## config.mk

```make
export PLATFORM = ihp-sg13g2
export DESIGN_NAME = pe_seq_ctrl
export DESIGN_NICKNAME = d
export VERILOG_FILES = /design/src/rtl/pe_seq_ctrl.sv
export SDC_FILE = /design/constraint.sdc
export NUM_CORES = 1
export LEC_CHECK = 0
export ABC_AREA = 1
export BUFFER_PORTS_ARGS = -buffer_cell sg13g2_buf_2
export CAP_MARGIN = 20
export CORE_ASPECT_RATIO = 2
export CORE_MARGIN = 20
export CORE_UTILIZATION = 45
export DETAILED_ROUTE_END_ITERATION = 6
export PLACE_DENSITY = 0.87
export SYNTH_ARGS = -nofsm -noshare
export SYNTH_HDL_FRONTEND = slang
export SYNTH_SLANG_ARGS = --single-unit
```

## constraint.sdc

```tcl
create_clock -name clk -period 1 [get_ports clk]
set_input_delay 0.1 -clock clk [delete_from_list [all_inputs] [get_ports clk]]
set_output_delay 0.1 -clock clk [all_outputs]
set_load 0.01 [all_outputs]
```

## src/rtl/pe_seq_ctrl.sv

```systemverilog
// Job sequencer for one PE: streams kernel_size operand pairs per output, then waits (with watchdog) for the PE result.
// Latency kernel_size+2 cycles per output minimum; in_ready follows PE_READY in LOAD, result held until out_ready.
module pe_seq_ctrl #(
    parameter int DATA_WIDTH  = 16,
    parameter int MAX_KERNEL  = 9,
    parameter int MAX_OUTPUTS = 256,
    parameter int TIMEOUT     = 64,
    localparam int KW = $clog2(MAX_KERNEL + 1),
    localparam int OW = $clog2(MAX_OUTPUTS + 1),
    localparam int PW = 2 * DATA_WIDTH
) (
    input  logic                  clk,
    input  logic                  rst,
    input  logic                  start,
    input  logic [KW-1:0]         cfg_kernel_size,
    input  logic [OW-1:0]         cfg_num_outputs,
    input  logic [PW-1:0]         cfg_psum_init,
    input  logic                  in_valid,
    output logic                  in_ready,
    input  logic [DATA_WIDTH-1:0] in_ifmap,
    input  logic [DATA_WIDTH-1:0] in_fltr,
    output logic [DATA_WIDTH-1:0] ifmap_data_M2P,
    output logic [DATA_WIDTH-1:0] fltr_data_M2P,
    output logic [PW-1:0]         psum_data_M2P,
    output logic [KW-1:0]         kernel_size,
    output logic                  PE_EN,
    input  logic                  PE_READY,
    input  logic                  PE_VALID,
    input  logic [PW-1:0]         psum_data_P2M,
    output logic                  out_valid,
    input  logic                  out_ready,
    output logic [PW-1:0]         out_psum,
    output logic                  busy,
    output logic                  done,
    output logic                  err
);

    localparam int TW = $clog2(TIMEOUT + 1);
    localparam logic [KW-1:0] K_MAX  = KW'(MAX_KERNEL);
    localparam logic [OW-1:0] N_MAX  = OW'(MAX_OUTPUTS);
    localparam logic [TW-1:0] T_LAST = TW'(TIMEOUT - 1);

    typedef enum logic [1:0] {
        S_IDLE,
        S_LOAD,
        S_WAIT,
        S_OUT
    } state_t;

    state_t        state_q, state_d;
    logic [KW-1:0] ks_q, ks_d;
    logic [KW-1:0] pair_cnt_q, pair_cnt_d;
    logic [OW-1:0] nout_q, nout_d;
    logic [OW-1:0] out_cnt_q, out_cnt_d;
    logic [TW-1:0] wait_cnt_q, wait_cnt_d;
    logic [PW-1:0] psum_init_q, psum_init_d;
    logic [PW-1:0] out_psum_q, out_psum_d;
    logic          done_q, done_d;
    logic          err_q, err_d;
    logic          cfg_ok;
    logic          pair_xfer;

    assign cfg_ok = (cfg_kernel_size != '0) && (cfg_kernel_size <= K_MAX) &&
                    (cfg_num_outputs != '0) && (cfg_num_outputs <= N_MAX);

    // Operand path is purely combinational so a pair costs no extra cycle.
    assign in_ready       = (state_q == S_LOAD) && PE_READY;
    assign PE_EN          = (state_q == S_LOAD) && in_valid;
    assign pair_xfer      = in_valid && in_ready;
    assign ifmap_data_M2P = in_ifmap;
    assign fltr_data_M2P  = in_fltr;

    assign psum_data_M2P = psum_init_q;
    assign kernel_size   = ks_q;
    assign out_valid     = (state_q == S_OUT);
    assign out_psum      = out_psum_q;
    assign busy          = (state_q != S_IDLE);
    assign done          = done_q;
    assign err           = err_q;

    always_comb begin
        state_d     = state_q;
        ks_d        = ks_q;
        pair_cnt_d  = pair_cnt_q;
        nout_d      = nout_q;
        out_cnt_d   = out_cnt_q;
        wait_cnt_d  = wait_cnt_q;
        psum_init_d = psum_init_q;
        out_psum_d  = out_psum_q;
        done_d      = 1'b0;
        err_d       = err_q;

        unique case (state_q)
            S_IDLE: begin
                if (start) begin
                    if (cfg_ok) begin
                        state_d     = S_LOAD;
                        ks_d        = cfg_kernel_size;
                        nout_d      = cfg_num_outputs;
                        psum_init_d = cfg_psum_init;
                        pair_cnt_d  = '0;
                        out_cnt_d   = '0;
                        wait_cnt_d  = '0;
                        err_d       = 1'b0;
                    end else begin
                        err_d = 1'b1;
                    end
                end
            end
            S_LOAD: begin
                if (pair_xfer) begin
                    if (pair_cnt_q == ks_q - 1'b1) begin
                        pair_cnt_d = '0;
                        wait_cnt_d = '0;
                        state_d    = S_WAIT;
                    end else begin
                        pair_cnt_d = pair_cnt_q + 1'b1;
                    end
                end
            end
            S_WAIT: begin
                // A result on the last watchdog cycle still wins over the abort.
                if (PE_VALID) begin
                    out_psum_d = psum_data_P2M;
                    wait_cnt_d = '0;
                    state_d    = S_OUT;
                end else if (wait_cnt_q == T_LAST) begin
                    err_d      = 1'b1;
                    wait_cnt_d = '0;
                    state_d    = S_IDLE;
                end else begin
                    wait_cnt_d = wait_cnt_q + 1'b1;
                end
            end
            S_OUT: begin
                if (out_ready) begin
                    out_cnt_d = out_cnt_q + 1'b1;
                    if (out_cnt_q == nout_q - 1'b1) begin
                        done_d  = 1'b1;
                        state_d = S_IDLE;
                    end else begin
                        state_d = S_LOAD;
                    end
                end
            end
            default: state_d = S_IDLE;
        endcase
    end

    always_ff @(posedge clk) begin
        if (rst) begin
            state_q     <= S_IDLE;
            ks_q        <= '0;
            pair_cnt_q  <= '0;
            nout_q      <= '0;
            out_cnt_q   <= '0;
            wait_cnt_q  <= '0;
            psum_init_q <= '0;
            out_psum_q  <= '0;
            done_q      <= 1'b0;
            err_q       <= 1'b0;
        end else begin
            state_q     <= state_d;
            ks_q        <= ks_d;
            pair_cnt_q  <= pair_cnt_d;
            nout_q      <= nout_d;
            out_cnt_q   <= out_cnt_d;
            wait_cnt_q  <= wait_cnt_d;
            psum_init_q <= psum_init_d;
            out_psum_q  <= out_psum_d;
            done_q      <= done_d;
            err_q       <= err_d;
        end
    end

endmodule
```

==> flow_metrics.py, run 1 <==
metrics = {
    "worst_setup_path": {
        "critPathLaunch": "nout_q[0]",
        "path_max_fanout": 3,
        "r2r_cells": 11,
        "crit_required_ns": 1.17,
        "critPathCaptureType": "flip-flop",
        "start_kind": "flip-flop",
        "crit_top_cell": "nor2_2",
        "reg2reg_from": "nout_q[0]",
        "critPathBufInv": 2,
        "cpLargestDelayFamily": "simple AND/OR/NAND/NOR gates",
        "critical-path-slowest-cell": "dfrbpq_2",
        "crit_chain": "nor2_2 > nand4_1 > buf_1 > nor2_2 > nand3_1 > nand2_1 > nor2_2 > nand3_1 > buf_4 > a21oi_2 > nor2_2",
        "max_stage_delay_ns": 0.19,
        "crit_cells": 11,
        "path_class": "flip-flop to flip-flop",
        "critPathArrivalTime_ns": 1.63,
    },
    "placement": {
        "post_dp_cell_area_sq_mm": 0.0123,
        "dp_hpwl_mm": 18.4,
        "port_buffers": 157,
        "gp_congestion": 0.595,
    },
    "flow_run": {
        "max_cap_viol_count": 0,
    },
    "final_layout": {
        "fin_nets": 1243,
        "syn2layout_area_growth_pct": 77.7,
        "regArea_sq_mm": 0.00497,
        "fill_cells": 484,
        "diodes": 0,
        "multiInputGateArea_sq_mm": 0.00353,
        "layout-drive-gt1-share": 0.338,
        "final_area_sq_mm": 0.0163,
    },
    "clock_network": {
        "cts_root_buf": "buf_8",
        "clock_sinks": 101,
        "cts_buffers": 17,
        "clkTransAtPathRegs_ns": 0.03,
        "cts_tree": "done",
        "h-tree-depth": 4,
        "clk_latency_ns": 0.30,
        "clockBufferDepth": 2,
    },
    "floorplanning": {
        "fp.dieW_um": 141,
        "ioPinCount": 222,
        "tap_cells": 0,
        "die_area_sq_mm": 0.0342,
        "design.core.area_sq_mm": 0.0198,
        "die_h_um": 242,
        "initial_core_util": 0.464,
        "core.rowCount": 52,
    },
    "outcome": {
        "violations": "fanout limit, setup timing",
        "status": "complete, but fails checks",
    },
    "grt": {
        "grt_max_degree": 17,
        "antenna_found_initial": 0,
        "grt_pass1_vias": 6567,
        "grt_util_all_layers": 0.148,
        "grt_pass1_wl_mm": 53.5,
        "grt_overflow": 0,
    },
    "logic_synthesis": {
        "synthSimpleGateAreaFrac": 0.139,
        "syn_avg_cell_area_sq_um": 14.8,
        "synth_mux_area_frac": 0,
        "synthXorXnorAreaFrac": 0.0205,
        "yosysTopAreaCellShare": 0.538,
        "synth_seq_area_share": 0.538,
        "netlist_area_sq_mm": 0.00920,
        "synth_comb_area_leader": "compound AO/OA/AOI/OAI gates",
        "synth_compound_area_frac": 0.186,
        "ys_warn_count": 1,
        "synth_top_area_cell": "dfrbpq_1",
        "ys_seq_elements": 101,
        "synth_area_leaders": "dfrbpq_1, a21oi_1, o21ai_1, inv_1, nand2_1",
        "ys.flop_type": "dfrbpq_1",
        "syn_inst": 621,
        "synth_cell_types": 25,
    },
    "timing": {
        "slew_headroom": 0.920,
        "finalHoldViolations": 0,
        "tightest_slew_ns": 0.200,
        "drv_fanout": 1,
        "worst_slack_ns": -0.456,
        "rsz0062_at_grt": "yes",
        "max_freq_ghz": 0.687,
        "hold_ws_ns": 0.0252,
        "period_share": 1.46,
        "fin_crit_ns": 1.46,
        "setup_viol": 105,
        "slew_viol_final": 0,
        "finalClockSkew_ns": 0.00932,
    },
    "detailed_routing": {
        "drc": 0,
        "routed_wl_mm": 44.5,
        "avgViaCountPerCell": 6.55,
        "firstDrtPassIters": 4,
        "drtAntennaViolNets": 0,
        "drt-initial-drc-count": 1011,
        "vias": 7457,
        "wire_per_inst_um": 39.1,
    },
    "power_and_ir_drop": {
        "ir_drop_uv": 14600,
        "power.leakage_nw": 447,
        "cellPowerDensity_mw_per_mm2": 881,
    },
    "worst_hold_path": {
        "worstHoldStart": "cfg_psum_init[22]",
        "hold_path.class": "input pin to flip-flop",
        "holdPathStages": 3,
    },
}
[stage by stage]
step | worst slack, ns | instances | power [mW] | utilization | setup TNS (ns)
finish | -0.456 | 1139 | 14.4 | 0.825 | -24.38
global route | -0.508 | 1139 | 14.7 | 0.825 | -29.03
CTS | -0.216 | 1090 | 12.9 | 0.767 | -5.09
detailed placement | -0.387 | 960 | 8.40 | 0.621 | -15.45
global placement | -0.224 | 958 | 8.33 | 0.621 | -11.64
floorplan | -0.0536 | 721 | 7.33 | - | -1.07
[where the power goes]
| group | switching [mW] | total (mW) | internal (mW) |
|---|---|---|---|
| sequential | 0.256 | 6.32 | 6.07 |
| combinational | 2.10 | 4.15 | 2.04 |
| clock | 1.46 | 3.92 | 2.47 |
[per-layer routing]
layer | track usage | vias to the layer above | wire length, um
Metal1 | - | 2961 | -
Metal5 | 0.000530 | - | 138
Metal3 | 0.181 | 960 | 15400
Metal2 | 0.414 | 3513 | 19700
Metal4 | 0.0306 | 23 | 9280
[layout make-up]
class                      count  area share
clock buffer                  20      0.0472
inverter                     105      0.0401
sequential                   101       0.304
tie                          101      0.0449
timing repair buffer         447       0.344
clock inverter                11     0.00366
multi-input combinational    354       0.216
[layout by cell type, fill, tap and decap left out, types with 17 or more instances in the layout]
cell,count
inv_1,99
dlygate4sd3_1,64
nand2_1,37
a21oi_1,68
nor2_1,17
buf_16,38
buf_2,178
a21oi_2,28
o21ai_1,88
nor2_2,27
dfrbpq_1,91
tiehi,101
buf_1,144
buf_8,38
nand2_2,31
[tightest hold or removal path: stages]
cell and delay (ns):
buf_2 0.06, inv_1 0.06, a21oi_2 0.07
[cells by family after synthesis]
kind of cell / Yosys count
xor gates and xnor gates: 13
AOI/OAI and AO/OA: 186
buffers and inverters: 165
other: 1
DFF: 101
and+or+nand+nor: 155
[cells in the mapped netlist, types with 2 or more instances]
master and instances:
nand2b_1 4, nor2b_2 2, nor2_1 37, nand2_2 8
a22oi_1 2, inv_1 99, buf_1 47, inv_2 5
buf_4 2, buf_2 10, a21oi_2 3, nor2b_1 9
o21ai_1 88, xnor2_1 12, nor3_1 7, nand4_1 5
nand2_1 60, nor2_2 7, a21oi_1 93, dfrbpq_1 101
nand3_1 16
[registers in the layout, indices dropped and copies added (netlist names)]
| signal | count |
|---|---|
| out_psum | 32 |
| psum_data_M2P | 32 |
| nout_q | 9 |
| out_cnt_q | 9 |
| wait_cnt_q | 7 |
| kernel_size | 4 |
| pair_cnt_q | 4 |
| state_q | 2 |
| done | 1 |
| err | 1 |
[worst paths after layout]
| kind | endpoint | slack (ns) |
|---|---|---|
| worst min register to register | psum_data_M2P[3] | 0.33 |
| worst max register to register | state_q[0] | -0.46 |
| worst max-delay path | state_q[0] | -0.46 |
| worst min-delay path | psum_data_M2P[22] | 0.03 |
[what timing repair did]
action,CTS,global route
setup buffers,41,57
hold buffers,63,1
setup endpoints to repair,104,104
cloned,0,0
pin swaps,40,66
hold endpoints to repair,63,1
gates resized for setup,108,112
Power figures use the tool's default switching activity.
==> run 2, diff against run 1 <==
Settings changed: MAX_ROUTING_LAYER from default to Metal4.
==> run 2 against run 1 <==
The flow still finishes with violations (fanout limit, setup timing). Critical path depth down 1. Hold slack worse by 0.0075 ns. Worst setup slack worse by 0.13 ns. Count of clock-buffer cells in the layout unchanged. Clock power about the same. Sequential share of layout area about the same.
==> flow_metrics.py, run 2 (synthesis gave the netlist of run 1 again) <==
metrics = {
    "final_layout": {
        "fin_nets": 1243,
        "syn2layout_area_growth_pct": 77.7,
        "layout-drive-gt1-share": 0.340,
        "final_cell_mix": "buf_2, buf_1, tiehi",
        "multiInputGateArea_sq_mm": 0.00353,
        "regArea_sq_mm": 0.00497,
        "final_area_sq_mm": 0.0163,
        "final_common_cell": "buf_2",
        "fill_cells": 501,
    },
    "grt": {
        "grt_use_metal2": 0.414,
        "grt_pass1_wl_mm": 53.6,
        "grt_overflow": 0,
        "busiest_layer": "Metal2",
        "grtUsagemetal4": 0.0318,
        "antenna_found_initial": 1,
        "grt_pass1_vias": 6609,
        "use_metal3": 0.181,
        "grt_max_degree": 17,
        "grt_util_all_layers": 0.206,
    },
    "worst_setup_path": {
        "crit_required_ns": 1.17,
        "reg2reg_slack_ns": -0.58,
        "critPathArrivalTime_ns": 1.75,
        "crit_chain": "nor2_2 > buf_2 > a22oi_1 > inv_1 > a21oi_2 > buf_1 > nand3_1 > buf_1 > o21ai_1 > nor2_1",
        "path_max_fanout": 3,
        "crit_top_cell": "buf_1",
        "critPathCaptureType": "flip-flop",
        "path_class": "flip-flop to flip-flop",
        "start_kind": "flip-flop",
        "max_stage_delay_ns": 0.24,
        "critical-path-slowest-cell": "dfrbpq_2",
    },
    "floorplanning": {
        "design.core.area_sq_mm": 0.0198,
        "die_area_sq_mm": 0.0342,
        "die_h_um": 242,
        "fp.dieW_um": 141,
        "initial_core_util": 0.464,
        "tap_cells": 0,
        "ioPinCount": 222,
        "core.rowCount": 52,
    },
    "outcome": {
        "status": "complete, but fails checks",
        "violations": "fanout limit, setup timing",
    },
    "detailed_routing": {
        "vias": 7821,
        "wire_per_inst_um": 41.0,
        "drt-initial-drc-count": 1195,
        "avgViaCountPerCell": 6.86,
        "firstDrtPassIters": 5,
        "drc": 0,
        "routed_wl_mm": 46.7,
        "drtAntennaViolNets": 0,
    },
    "worst_hold_path": {
        "hold_path.class": "input pin to flip-flop",
    },
    "timing": {
        "slew_headroom": 0.888,
        "finalHoldViolations": 0,
        "slew_viol_final": 0,
        "tightest_slew_ns": 0.282,
        "max_freq_ghz": 0.632,
        "setup_viol": 105,
        "fin_crit_ns": 1.58,
        "rsz0062_at_grt": "yes",
        "period_share": 1.58,
        "finalClockSkew_ns": 0.0138,
        "hold_ws_ns": 0.0177,
        "worst_slack_ns": -0.582,
        "drv_fanout": 1,
    },
    "placement": {
        "port_buffers": 157,
        "post_dp_cell_area_sq_mm": 0.0123,
        "dp_hpwl_mm": 18.4,
        "place_ws_ns": -0.387,
        "gp_congestion": 0.749,
    },
    "flow_run": {
        "max_cap_viol_count": 0,
    },
    "clock_network": {
        "clk_latency_ns": 0.31,
        "cts_root_buf": "buf_8",
        "clockBufferDepth": 2,
        "cts_buffers": 17,
        "clock_sinks": 101,
        "clkTransAtPathRegs_ns": 0.03,
        "h-tree-depth": 4,
        "cts_tree": "done",
    },
    "power_and_ir_drop": {
        "ir_drop_uv": 16700,
        "power_mw": 14.5,
        "cellPowerDensity_mw_per_mm2": 889,
        "power.leakage_nw": 441,
    },
}
==> run 2: cell types whose count changed in the layout (fill, tap and decap cells not counted), sizes merged <==
cell	delta
antennanp	+1
==> run 2: worst paths after layout <==
kind / startpoint / end / depth (start not counted)
min: cfg_psum_init[22] / psum_data_M2P[22] / 3
max reg2reg: state_q[0] / wait_cnt_q[5] / 10
min reg2reg: psum_data_M2P[5] / psum_data_M2P[5] / 2
max: state_q[0] / wait_cnt_q[5] / 10
==> run 2: final cells by class <==
type                       instances  area share
antenna                            1    0.000333
clock buffer                      20      0.0472
clock inverter                    11     0.00367
inverter                         105      0.0402
multi-input combinational        354       0.216
sequential                       101       0.304
tie                              101      0.0449
timing repair buffer             447       0.343
==> run 2: where the power goes <==
part           total (mW)  internal (mW)  switching [mW]
sequential           6.34           6.07           0.274
clock                3.95           2.47            1.48
combinational        4.23           2.04            2.19
total                14.5           10.6            3.94
==> run 2: what timing repair did <==
item,in CTS,in global routing
gates resized for setup,108,113
hold buffers,63,1
setup endpoints to repair,104,104
hold endpoints to repair,63,1
pin swaps,40,64
setup buffers,41,57
==> run 2: routing by layer <==
metal	part of all wire	wire length [um]
Metal5	0	0
Metal3	0.36	16800
Metal4	0.22	10100
Metal2	0.42	19800
==> run 2: critical path: cells and delay by family, from the launching register on <==
kind,cells,cell delay (ns)
AOI/OAI and AO/OA,3,0.44
and+or+nand+nor,3,0.34
DFF,1,0.24
buffers and inverters,4,0.43
==> run 2: stage by stage <==
stage | instances | util | setup TNS (ns)
3_3_place_gp | 958 | 0.621 | -11.64
4_1_cts | 1090 | 0.767 | -5.09
3_5_place_dp | 960 | 0.621 | -15.45
2_1_floorplan | 721 | - | -1.07
5_1_grt | 1140 | 0.825 | -29.08
6_report | 1140 | 0.825 | -26.60
